[src/rtl/issue_queue_inorder_pkg.sv]
// Shared types and sizing constants for the in-order issue queues (ALU and MEM pipes).
package issue_queue_inorder_pkg;

    localparam int ISSQ_DEPTH_ALU = 8;
    localparam int ISSQ_DEPTH_MEM = 8;

    typedef struct packed {
        logic [31:0] pc;
        logic [7:0]  uop;
        logic        has_rd;
        logic        has_rs1;
        logic        has_rs2;
        logic [4:0]  rd;
        logic [4:0]  rs1;
        logic [4:0]  rs2;
    } queue_item_t;

endpackage

[src/rtl/issue_queue_inorder_if.sv]
// Dispatch-side push, register-read-side issue, and scoreboard busy vector for one issue queue.
interface issue_queue_inorder_if
    import issue_queue_inorder_pkg::*;
#(
    parameter int DEPTH = 8
);
    localparam int PTR_W = $clog2(DEPTH);

    logic             flush;
    logic             push_valid;
    queue_item_t      push_item;
    logic             push_ready;
    logic             issue_valid;
    queue_item_t      issue_item;
    logic             issue_ready;
    logic [31:0]      busy_vec;
    logic [PTR_W:0]   count;
    logic             empty;
    logic             full;

    modport master (
        output flush, push_valid, push_item, issue_ready, busy_vec,
        input  push_ready, issue_valid, issue_item, count, empty, full
    );

    modport slave (
        input  flush, push_valid, push_item, issue_ready, busy_vec,
        output push_ready, issue_valid, issue_item, count, empty, full
    );

endinterface

[src/rtl/issue_queue_inorder_operand_ready_check.sv]
// Head-entry hazard check: sources (RAW) and destination (WAW) must not have a pending write.
module operand_ready_check (
    input  logic        has_rd,
    input  logic        has_rs1,
    input  logic        has_rs2,
    input  logic [4:0]  rd,
    input  logic [4:0]  rs1,
    input  logic [4:0]  rs2,
    input  logic [31:0] busy_vec,
    output logic        ready
);
    logic rs1_ok;
    logic rs2_ok;
    logic rd_ok;

    // x0 is hardwired to zero, so its busy flag is ignored.
    assign rs1_ok = !has_rs1 || (rs1 == 5'd0) || !busy_vec[rs1];
    assign rs2_ok = !has_rs2 || (rs2 == 5'd0) || !busy_vec[rs2];
    assign rd_ok  = !has_rd  || (rd  == 5'd0) || !busy_vec[rd];

    assign ready = rs1_ok && rs2_ok && rd_ok;

endmodule

[src/rtl/issue_queue_inorder.sv]
// In-order issue queue: circular FIFO whose head issues only when its registers are not busy.
module issue_queue_inorder
    import issue_queue_inorder_pkg::*;
#(
    parameter  int DEPTH = ISSQ_DEPTH_ALU,
    localparam int PTR_W = $clog2(DEPTH)
) (
    input  logic                  clk,
    input  logic                  rst,
    issue_queue_inorder_if.slave  q
);
    localparam logic [PTR_W:0] FULL_CNT = (PTR_W+1)'(DEPTH);

    queue_item_t      mem [DEPTH];
    logic [PTR_W-1:0] head_ptr;
    logic [PTR_W-1:0] tail_ptr;
    logic [PTR_W:0]   cnt;

    logic        full;
    logic        empty;
    logic        push_fire;
    logic        pop_fire;
    logic        head_ready;
    queue_item_t head_item;

    assign full      = (cnt == FULL_CNT);
    assign empty     = (cnt == '0);
    assign head_item = mem[head_ptr];

    operand_ready_check u_ready (
        .has_rd   (head_item.has_rd),
        .has_rs1  (head_item.has_rs1),
        .has_rs2  (head_item.has_rs2),
        .rd       (head_item.rd),
        .rs1      (head_item.rs1),
        .rs2      (head_item.rs2),
        .busy_vec (q.busy_vec),
        .ready    (head_ready)
    );

    // push_ready comes from the registered count only; a same-cycle pop does not free a slot.
    assign push_fire = q.push_valid && !full && !q.flush;
    assign pop_fire  = !empty && !q.flush && head_ready && q.issue_ready;

    assign q.push_ready  = !full;
    assign q.issue_valid = !empty && !q.flush && head_ready;
    assign q.issue_item  = head_item;
    assign q.count       = cnt;
    assign q.empty       = empty;
    assign q.full        = full;

    // NOTE: sequential state uses non-blocking assignments so every register samples pre-edge values.
    always_ff @(posedge clk) begin
        if (rst || q.flush) begin
            head_ptr <= '0;
            tail_ptr <= '0;
            cnt      <= '0;
        end else begin
            if (push_fire) tail_ptr <= tail_ptr + PTR_W'(1);
            if (pop_fire)  head_ptr <= head_ptr + PTR_W'(1);
            case ({push_fire, pop_fire})
                2'b10:   cnt <= cnt + (PTR_W+1)'(1);
                2'b01:   cnt <= cnt - (PTR_W+1)'(1);
                default: cnt <= cnt;
            endcase
        end
    end

    // NOTE: entry storage has no reset; the pointers and count alone define which slots are valid.
    always_ff @(posedge clk) begin
        if (push_fire) mem[tail_ptr] <= q.push_item;
    end

endmodule

[src/flat_wrapper.sv]
// flat-port wrapper written by rule: the top's interface ports become plain ports
module issue_queue_inorder_flat import issue_queue_inorder_pkg::*;
#(
    parameter  int DEPTH = ISSQ_DEPTH_ALU,
    localparam int PTR_W = $clog2(DEPTH)
)
  (clk, rst, q_flush, q_push_valid, q_push_item, q_issue_ready, q_busy_vec, q_push_ready, q_issue_valid, q_issue_item, q_count, q_empty, q_full);
  issue_queue_inorder_if #(.DEPTH(DEPTH)) q_i ();
  input  logic clk;
  input  logic rst;
  input wire logic [$bits(q_i.flush)-1:0] q_flush;
  input wire logic [$bits(q_i.push_valid)-1:0] q_push_valid;
  input wire logic [$bits(q_i.push_item)-1:0] q_push_item;
  input wire logic [$bits(q_i.issue_ready)-1:0] q_issue_ready;
  input wire logic [$bits(q_i.busy_vec)-1:0] q_busy_vec;
  output wire logic [$bits(q_i.push_ready)-1:0] q_push_ready;
  output wire logic [$bits(q_i.issue_valid)-1:0] q_issue_valid;
  output wire logic [$bits(q_i.issue_item)-1:0] q_issue_item;
  output wire logic [$bits(q_i.count)-1:0] q_count;
  output wire logic [$bits(q_i.empty)-1:0] q_empty;
  output wire logic [$bits(q_i.full)-1:0] q_full;
  assign q_i.flush = q_flush;
  assign q_i.push_valid = q_push_valid;
  assign q_i.push_item = q_push_item;
  assign q_i.issue_ready = q_issue_ready;
  assign q_i.busy_vec = q_busy_vec;
  assign q_push_ready = q_i.push_ready;
  assign q_issue_valid = q_i.issue_valid;
  assign q_issue_item = q_i.issue_item;
  assign q_count = q_i.count;
  assign q_empty = q_i.empty;
  assign q_full = q_i.full;
  issue_queue_inorder #(.DEPTH(DEPTH)) u_core (.clk(clk), .rst(rst), .q(q_i));
endmodule
[config.mk]
export PLATFORM = asap7
export DESIGN_NAME = issue_queue_inorder_flat
export DESIGN_NICKNAME = d
export VERILOG_FILES = /design/src/rtl/issue_queue_inorder_pkg.sv /design/src/rtl/issue_queue_inorder_if.sv /design/src/rtl/issue_queue_inorder_operand_ready_check.sv /design/src/rtl/issue_queue_inorder.sv /design/src/flat_wrapper.sv
export SDC_FILE = /design/constraint.sdc
export NUM_CORES = 1
export LEC_CHECK = 0
export BUFFER_PORTS_ARGS = -buffer_cell BUFx4_ASAP7_75t_R
export CAP_MARGIN = 20
export CORE_MARGIN = 1
export CORE_UTILIZATION = 59
export CORNER = WC
export DETAILED_ROUTE_END_ITERATION = 10
export PLACE_DENSITY = 0.8
export SYNTH_ARGS = -nofsm -noshare
export SYNTH_HDL_FRONTEND = slang
export SYNTH_SLANG_ARGS = --single-unit
[constraint.sdc]
# times in ps, capacitances in fF
create_clock -name clk -period 1090 [get_ports clk]
set_input_delay 272.5 -clock clk [delete_from_list [all_inputs] [get_ports clk]]
set_output_delay 272.5 -clock clk [all_outputs]
set_load 2 [all_outputs]
# ---- Word-level counts from Yosys, hierarchy flattened
# Memories as Yosys holds them, arrays and structs flattened. A register that Yosys moved wholly into a read port is not among the register bits.
# Index checks and enable logic that the tools add are counted.
dict set report word_totals {
  reg_bits 10
  ramBits 464
  input_bits 95
  output_inout_bits 66
  elab_cells 53
  n_memories 1
}
# name words width rd rd_ports_with_merged_regs write_ports line_no
set mem_list {}
lappend mem_list {u_core.mem 8 58 1 1 1 issue_queue_inorder.sv:14} ;# queue_item_t mem [DEPTH];
dict set report classes {
  n_addsub 4
  n_lt_le_gt_ge 3
  n_eq_ne 3
  n_mux 11
  n_reduce_logical 28
}
# operator n
set ops {}
lappend ops {{less-than comparator 5 x 6 -> 1 bit, second input constant} 3}
lappend ops {{binary-select mux 1 bit (select 5 bit)} 3}
lappend ops {{logical NOT 5 bit} 3}
lappend ops {{logical NOT 1 bit} 9}
lappend ops {{case mux 4 bit (2 select lines)} 1}
lappend ops {{logical AND 1 bit} 7}
lappend ops {{logical OR 1 bit} 7}
lappend ops {{adder 3 x 1 -> 3 bit, second input constant} 2}
lappend ops {{2-to-1 mux 3 bit} 2}
lappend ops {{2-to-1 mux 1 bit} 5}
lappend ops {{adder 4 x 1 -> 4 bit, second input constant} 1}
lappend ops {{equality test 4 bit, second input constant} 1}
lappend ops {{logical NOT 4 bit} 1}
lappend ops {{subtractor 4 x 1 -> 4 bit, second input constant} 1}
lappend ops {{equality test 2 x 1 -> 1 bit, second input constant} 1}
lappend ops {{equality test 2 bit, second input constant} 1}
lappend ops {{nonzero test 2 bit} 1}

# ---- Depth between registers and ports, before layout
# Gate-level depths: netlist (run 1).
dict set report depth {
  word_depth 10
  mapped_depth 19
  ltp_nobuf 15
}

# ---- Hierarchy
# Synthesis (run 1) repeated with hierarchy kept, for this count alone.
dict set report unflattened {
  hier_cells 2674
  area_unflattened_um2 343.796
}
# mod n_inst cells_each area_each_um2 seq_area_each_um2
set modules_own_cells {}
lappend modules_own_cells {issue_queue_inorder 1 2478 326.038 139.093}
lappend modules_own_cells {operand_ready_check 1 196 17.758 0.000}

# ---- Worst setup path before layout (run 1)
# No wires, ideal clock.
dict set report synth_timing {
  kind {register -> output}
  start {reg with a tool-made name}
  end {out q_issue_valid}
  arrival_time_ps 622.2
  t_required_ps 817.5
  path_slack_ps 195.3
  stages_incl_launch_ff 12
  path_buffers 1
  cell_sequence {DFFHQNx1 > INVx1 > BUFx2 > OA211x2 > OR3x1 > NAND2x2 > INVx3 > OA211x2 > OR3x1 > NAND3x1 > AO221x1 > AND3x1}
}
# item line_no
set synth_rtl {}
lappend synth_rtl {{end, declared} flat_wrapper.sv:17} ;# output wire logic [$bits(q_i.issue_valid)-1:0] q_issue_valid;

==> results of run 1 <==
## layout by cell type (no fill, tap or decap), types with 3 or more instances in the layout
cell	Yosys	routed
BUFx10	0	8
BUFx2	196	40
AOI211x1	4	4
AND3x1	13	13
AO221x2	0	3
BUFx5	0	7
AND4x1	5	5
BUFx12f	2	5
NOR2x2	0	3
AND2x2	17	17
BUFx4	0	159
OA31x2	3	3
OR3x1	87	85
NOR3x1	6	5
BUFx6f	2	14
DFFHQNx1	477	474
OA211x2	194	194
AO221x1	6	3
DFFHQNx3	0	3
OR4x1	7	7
OA21x2	62	62
BUFx4f	2	4
INVx4	1	3
BUFx16f	0	26
BUFx3	7	17
AO33x2	11	12
OAI21x1	63	63
NAND2x2	2	5
BUFx24	0	5
AO21x1	524	524
INVx1	202	199
INVx2	4	3
NOR2x1	477	475
BUFx8	0	4
NAND2x1	215	212
AOI21x1	4	4
OR2x2	56	56
INVx3	1	8
## critical path, stage by stage, from the launching register on
cell	delay (ps)
DFFHQNx3	119
BUFx12f	45
BUFx16f	34
OA211x2	54
OR3x2	76
NAND2x2	35
INVx4	20
OA211x2	51
OR3x1	46
AO32x1	45
OR4x2	71
AND3x1	34
BUFx6f	28
## layout make-up
class / count / area [sq um]
clock buffers: 43 / 12.0
clock inverters: 7 / 0.612
fillers: 2710 / 195
inverters: 209 / 9.58
multi-input cells: 1780 / 169
flip-flops and latches: 477 / 139
well taps: 174 / 5.07
repair buffers: 246 / 26.1
repair inverters: 1 / 0.0875
## cells in the mapped netlist (2+ instances only)
cell,n,area share
AO21x1,524,0.14
DFFHQNx1,477,0.42
NOR2x1,477,0.13
NAND2x1,215,0.056
INVx1,202,0.027
BUFx2,196,0.043
OA211x2,194,0.068
OR3x1,87,0.023
OAI21x1,63,0.022
OA21x2,62,0.019
OR2x2,56,0.015
AND2x2,17,0.0045
AND3x1,13,0.0034
AO33x2,11,0.0048
BUFx3,7,0.0018
OR4x1,7,0.0021
AO221x1,6,0.0026
NOR3x1,6,0.0029
AND4x1,5,0.0015
AOI211x1,4,0.0021
AOI21x1,4,0.0014
INVx2,4,0.00070
OA31x2,3,0.0020
AO211x2,2,0.0014
AO32x1,2,0.00070
AOI221x1,2,0.0012
AOI22x1,2,0.00088
BUFx12f,2,0.0016
BUFx4f,2,0.00070
BUFx6f,2,0.00088
NAND2x2,2,0.00088
XNOR2x1,2,0.0011
XNOR2x2,2,0.00096
XOR2x2,2,0.00096
## repair_timing
action	in CTS	in global routing
resized for setup	39	25
setup endpoints to repair	1	1
gates cloned	3	7
pin swaps	11	19
setup buffers	24	18
## final timing paths
check,end,startpoint,cells past startpoint,slack [ps]
setup reg to reg,u_core.q.count[2],flop,17,167
hold / removal,u_core.mem[1][53],u_core.mem[1][53],2,103
hold reg to reg,u_core.mem[1][53],u_core.mem[1][53],2,103
setup / recovery,q_issue_valid,flop,12,14
## power by group
part / switching (uW) / internal [uW] / total, uW / leakage (uW)
registers: 27.4 / 463 / 492 / 1.56
logic: 77.9 / 110 / 190 / 2.76
clock network: 142 / 186 / 328 / 0.269
total: 247 / 758 / 1010 / 4.58
## per-layer routing
metal	track usage	part of all wire	wire, um	vias up
M2	0.289	0.36	2550	12400
M1	-	-	-	9041
M6	0	0	0	0
M7	0	0	0	-
M3	0.251	0.48	3380	1449
M5	0.0281	0.036	252	0
M4	0.0271	0.12	833	215
## cells by family after synthesis
family / synth area share
XOR/XNOR: 0.00298
buffers and inverters: 0.0759
AO/OA/AOI/OAI: 0.265
adder cells (fa/ha/maj): 0.000613
flip-flops: 0.418
AND/OR/NAND/NOR: 0.237
## state kept, by name, summed over array words and instances, names as in the netlist, named ones only
register / count
u_core.q.count: 4
u_core.tail_ptr: 3
u_core.head_ptr: 3
u_core.mem: 464
## through the flow
step / setup TNS (ps) / hold WS (ps) / std cells / total power, uW / area (sq um)
6_report: 0 / 103 / 2937 / 1010 / 362
5_1_grt: -4.47 / 107 / 2937 / 1030 / 362
4_1_cts: 0 / 102 / 2912 / 1010 / 359
3_5_place_dp: 0 / 101 / 2835 / 687 / 342
3_3_place_gp: 0 / 100 / 2835 / 684 / 342
2_1_floorplan: 0 / 97.6 / 2673 / 646 / 333
==> results.toml, run 1 <==
[cts]
clkSlewWorstSetupHoldPaths_ps = 24
cts_root_buffer = "BUFx8"
insertion_delay_ps = 143
cts_buffer_depth = 3
postCtsHoldBufs = 0
cts_made_buffers = 27
cts_tree = "built"
h-tree-depth = 1
cts_sinks = 477

[timing]
layout_setup_ws_ps = 13.8
fin_worst_skew_ps = 16.1
max_freq_ghz = 0.929
slew_violations = 0
hold_viol_final = 0
finalSetupViolCount = 0
timing.final.crit_share = 0.987
rsz0062_at_grt = "yes"
maxSlewHeadroom = 0.106
worstMarginPinSlew_ps = 286
period_needed_ps = 1076

[route]
vias = 23100
viasPerCell = 7.87
drc = 0
drt_iter0_drc = 482
finalWirelength_um = 7020
wl_per_cell_um = 2.39
ant_nets = 0
drtPass1Iterations = 5

[yosys]
ys_types = 45
synth_warnings = 1
syn-cell-area_sq_um = 333
syn_inst = 2673
ys_ff_latch = 477
postSynthAreaPerCell_sq_um = 0.125
syn_nets = 2769
synth_flop_cell = "DFFHQNx1"
synth_seq_area_share = 0.418
async_flop_share = 0

[outcome]
outcome = "finished clean"

[placed_design]
post-place-ws_ps = 49.7
io_buffers = 160
gp_congestion = 0.644
hpwl_um = 4400

[final_layout]
finish.net_count = 2838
syn_to_final_growth_pct = 8.73
diodes = 0
drive_gt1_frac = 0.246
fin_util = 0.650

[global_route]
grt_overflow = 0
grt_pass1_vias = 21100
track_usage = 0.122
grt_pass1_wl_um = 10800
grt_max_degree = 112

[flow_run]
maxCapViolCount = 0

[critical_path]
crit_arrival_ps = 804
required_ps = 818
endpoint_kind = "primary output"
start_kind = "flop"
worstSetupPathType = "flop to primary output"
worst-path-max-fanout = 8

[die]
initial_core_util = 0.598
boundaryPins = 161
design.core.area_sq_um = 557
rows = 87
dieArea_sq_um = 663
chipHeight_um = 25.8
die_w_um = 25.8

[power]
power_leakage_uw = 4.58
cellPowerDensity_nw_per_um2 = 2790
peakVddDrop_uv = 1460

[hold_path]
hold_class = "flop to flop"
Note: power is estimated with default switching activity, not from simulation.
==> inputs of run 2 (changes only) <==
Settings changed: CORE_UTILIZATION 59 to 60, PLACE_DENSITY 0.8 to 0.81.
==> run 2 against run 1 <==
Net effect:
- final cell count down 0.41%
- first-iteration DRC count grew 29%
- combinational power is essentially flat
- total power decreased by 0.85%
- die area down 1.5%
- setup slack improved by 0.30 ps
- via count is 0.34% higher
==> results.toml, run 2 (synthesis results as in run 1) <==
[global_route]
track_usage = 0.126
grt_pass1_wl_um = 10800
grt_pass1_vias = 21300
grt_overflow = 0
grt_max_degree = 98

[final_layout]
layout_commonest_cell = "AO21x1"
finish.net_count = 2830
final_cells = 2925
nFillCells = 2683
drive_gt1_frac = 0.242
layout_common_cells = "AO21x1, NOR2x1, DFFHQNx1, NAND2x1, INVx1"
largest_register_ff_count = 464
diodes = 0
syn_to_final_growth_pct = 8.11
largest_register = "u_core.mem"
final_area_sq_um = 360

[timing]
fin_hold_ws_ps = 104
max_freq_ghz = 0.929
slew_violations = 0
worstMarginPinSlew_ps = 270
period_needed_ps = 1076
finalSetupViolCount = 0
timing.final.crit_share = 0.987
maxSlewHeadroom = 0.158
hold_viol_final = 0
fin_worst_skew_ps = 15.9

[hold_path]
hold_start = "u_core.head_ptr[1]"
hold_class = "flop to flop"
min_path_cells = 2

[die]
rows = 86
initial_core_util = 0.610
die_w_um = 25.6
boundaryPins = 161
chipHeight_um = 25.6
dieArea_sq_um = 653
design.core.area_sq_um = 545

[critical_path]
cpMostUsedCell = "BUFx6f"
slowest_stage = "DFFHQNx3"
crit_chain = "BUFx6f > BUFx16f > NAND2x1 > AO33x2 > NOR2x2 > INVx4 > OA211x2 > OA33x2 > AND4x1 > OA31x2 > AND3x1 > BUFx6f"
start_kind = "flop"
r2r_cells = 18
worstSetupPathType = "flop to primary output"
crit-reg2reg-capture = "u_core.q.count[2]"
worst-path-max-fanout = 73
max_stage_delay_ps = 119
endpoint_kind = "primary output"
required_ps = 818
reg2reg_setup_slack_ps = 143
crit_arrival_ps = 803

[cts]
postCtsHoldBufs = 0
cts_root_buffer = "BUFx8"
cts_made_buffers = 27
cts_tree = "built"
h-tree-depth = 1
insertion_delay_ps = 141
clkSlewWorstSetupHoldPaths_ps = 26
cts_sinks = 477
cts_buffer_depth = 3

[placed_design]
place_area_sq_um = 343
io_buffers = 160
dp.cells = 2837
hpwl_um = 4460
gp_congestion = 0.618

[flow_run]
maxCapViolCount = 0

[route]
viasPerCell = 7.93
vias = 23200
drt_iter0_drc = 624
drc = 0
drtPass1Iterations = 4
m4WireLength_um = 900
finalWirelength_um = 7040
wl_m2_um = 2540
ant_nets = 0
dr.max_layer_used = "M6"
wl_per_cell_um = 2.41
dr_wl_m3_um = 3370

[power]
cellPowerDensity_nw_per_um2 = 2780
power_leakage_uw = 4.51
peakVddDrop_uv = 1560

[outcome]
outcome = "finished clean"
==> run 2: changes by cell type in the layout (fill, tap and decap cells not counted), sizes merged <==
cell / change
BUF: -11
NOR2: -1
AO33: -1
INV: +3
==> run 2: worst max-delay path by stage <==
stage | endpoint | startpoint | slack [ps]
final | q_issue_valid | flop | 14
after global routing | q_issue_valid | flop | -3
after CTS | q_issue_valid | flop | 2
after detailed placement | q_issue_valid | flop | 59
after global placement | q_issue_valid | flop | 73
after floorplan | q_issue_valid | flop | 195
==> run 2: power by group <==
group / total (uW) / internal, uW / switching (uW)
registers: 492 / 463 / 27.8
logic: 191 / 110 / 78.3
clock network: 318 / 176 / 142
==> run 2: repair_timing <==
item	CTS	global route
cloned	0	3
endpoints found under the setup margin	1	1
pin swaps	10	19
setup buffers	22	15
resized for setup	18	26
==> run 2: final cells by class <==
class                   instances  area, sq um  area share
repair inverters                1       0.0875    0.000243
repair buffers                240         25.0      0.0696
multi-input cells            1778          169       0.470
clock buffers                  38         11.2      0.0312
inverters                     209         9.48      0.0263
clock inverters                10        0.846     0.00235
well taps                     172         5.02      0.0139
flip-flops and latches        477          139       0.387
==> run 2: worst max-delay path, delay by kind of cell (launching register included) <==
family,cells,cell delay (ps)
AO/OA/AOI/OAI,4,202
buffers and inverters,4,145
AND/OR/NAND/NOR,4,170
flip-flops,1,119
==> run 2: layer usage <==
layer / global-route usage / vias up
M3: 0.257 / 1573
M6: 0 / 0
M5: 0.0248 / 8
M2: 0.304 / 12400
M7: 0 / -
M4: 0.0287 / 229
M1: - / 9017
==> run 2: metrics by stage <==
step / total power [uW] / util / worst slack (ps) / TNS, ps
2_1_floorplan: 646 / - / 195 / 0
3_3_place_gp: 685 / 0.628 / 73.1 / 0
3_5_place_dp: 688 / 0.628 / 59.2 / 0
4_1_cts: 999 / 0.655 / 1.61 / 0
5_1_grt: 1020 / 0.660 / -3.34 / -3.34
6_report: 1000 / 0.660 / 14.1 / 0
==> inputs of run 3 (changes only) <==
Settings changed: CELL_PAD_IN_SITES_DETAIL_PLACEMENT set to 0, CELL_PAD_IN_SITES_GLOBAL_PLACEMENT set to 1, CORE_UTILIZATION 60 to 49, PLACE_DENSITY 0.81 to 0.83.
==> run 3 against run 2 <==
Net effect:
- total power decreased by 0.54%
- sequential power about the same
- first-iteration DRC count decreased by 0.96%
- largest power group unchanged
- flip-flop and latch count unchanged
- sequential share of layout area decreased by 0.31 points
- worst hold slack got worse by 3.2 ps
- non-clock buffer count increased by 4
- wire length increased by 2.9%
- global-route usage decreased by 2.0 points
==> results.toml, run 3 (synthesis results as in run 1) <==
[cts]
cts_sinks = 477
cts_root_buffer = "BUFx8"
h-tree-depth = 1
clkSlewWorstSetupHoldPaths_ps = 25
cts_buffer_depth = 3
insertion_delay_ps = 146
postCtsHoldBufs = 0
cts_tree = "built"
cts_made_buffers = 28

[outcome]
outcome = "finished clean"

[global_route]
track_usage = 0.106
grt_pass1_vias = 20500
grt_max_degree = 109
grt_overflow = 0
grt_pass1_wl_um = 11000

[power]
intPower_uw = 740
combPwrFrac = 0.191
seqPwrFrac = 0.493
swShare = 0.253
power_leakage_uw = 4.53
fin_total_pwr_uw = 996
cellPowerDensity_nw_per_um2 = 2740
peakVddDrop_uv = 1720
clock_power_share = 0.315
power.switching_uw = 252

[critical_path]
r2r_cells = 18
endpoint_kind = "primary output"
reg2reg_setup_slack_ps = 167
crit-reg2reg-capture = "u_core.q.count[2]"
worstSetupPathType = "flop to primary output"
start_kind = "flop"
worst-path-max-fanout = 8
required_ps = 818
crit_arrival_ps = 803

[timing]
fin_worst_skew_ps = 17.1
hold_viol_final = 0
slew_violations = 0
period_needed_ps = 1076
timing.final.crit_share = 0.987
tns_ps = 0
finalSetupViolCount = 0
fin_hold_ws_ps = 101
worstMarginPinSlew_ps = 272
rsz0062_at_grt = "yes"
maxSlewHeadroom = 0.151
max_freq_ghz = 0.930

[placed_design]
gp_congestion = 0.599
hpwl_um = 4490
io_buffers = 160

[hold_path]
min_path_cells = 2
hold_class = "flop to flop"
hold_start = "u_core.head_ptr[1]"

[route]
viasPerCell = 7.67
drc = 0
vias = 23000
drtPass1Iterations = 4
drt_iter0_drc = 618
ant_nets = 0
wl_per_cell_um = 2.42
finalWirelength_um = 7250

[final_layout]
syn_to_final_growth_pct = 8.99
largest_register = "u_core.mem"
layout_common_cells = "AO21x1, NOR2x1, DFFHQNx1, NAND2x1, INVx1"
largest_register_ff_count = 464
finish.net_count = 2834
layout_commonest_cell = "AO21x1"
nFillCells = 3377
fin_util = 0.538
diodes = 0
drive_gt1_frac = 0.243

[die]
rows = 96
chipHeight_um = 28.1
boundaryPins = 161
die_w_um = 28.1
dieArea_sq_um = 788
initial_core_util = 0.493
design.core.area_sq_um = 675

[flow_run]
maxCapViolCount = 0
run 3: how the worst max path moves through the flow:
stage,endpoint,slack (ps),from
2_1_floorplan,q_issue_valid,195,flop
3_3_place_gp,q_issue_valid,58,flop
3_5_place_dp,q_issue_valid,50,flop
4_1_cts,q_issue_valid,0.7,flop
5_1_grt,q_issue_valid,-7,flop
6_report,q_issue_valid,14,flop
run 3: repair_timing:
action | CTS | global route
hold endpoints to repair | 0 | 0
pin swaps | 10 | 22
cloned | 0 | 1
resized for setup | 16 | 44
setup endpoints to repair | 1 | 1
setup buffers | 28 | 14
run 3: final cells by class:
type	instances	area, sq um	area share
clock inverter	10	1.65	0.00454
timing repair buffer	244	25.8	0.0710
sequential	477	139	0.384
inverter	209	9.52	0.0262
tap	241	7.03	0.0194
multi-input combinational	1778	169	0.466
clock buffer	41	10.7	0.0296
run 3: through the flow:
step | worst slack, ps | cells | area [sq um]
final | 14.2 | 3000 | 363
after global routing | -7.31 | 3000 | 363
after CTS | 0.712 | 2986 | 360
after detailed placement | 49.9 | 2907 | 345
after global placement | 57.6 | 2907 | 345
after floorplan | 195 | 2673 | 333
run 3: worst max-delay path: stages (launching register included):
cell and delay [ps]:
DFFHQNx3 118, BUFx12f 45, BUFx12f 31, NAND2x2 11, OA211x2 48, OR3x2 45
BUFx3 34, AOI22x1 16, OA211x2 62, OR4x1 61, AO32x1 47, OR4x2 74
AND3x1 33, BUFx6f 27
run 3: power groups by stage:
| stage | Clock, uW | Sequential (uW) | Combinational, uW |
|---|---|---|---|
| finish | 314 | 491 | 191 |
| global route | 330 | 493 | 200 |
| CTS | 318 | 492 | 187 |
| detailed placement | 0 | 504 | 183 |
| global placement | 0 | 504 | 182 |
| floorplan | 0 | 502 | 144 |
run 3: routing by layer:
metal	up-vias	global-route usage	routed length (um)
M3	1279	0.204	3290
M2	12500	0.266	2960
M1	9027	-	-
M4	174	0.0288	795
M7	-	0	0
M6	0	0	0
M5	0	0.0206	205
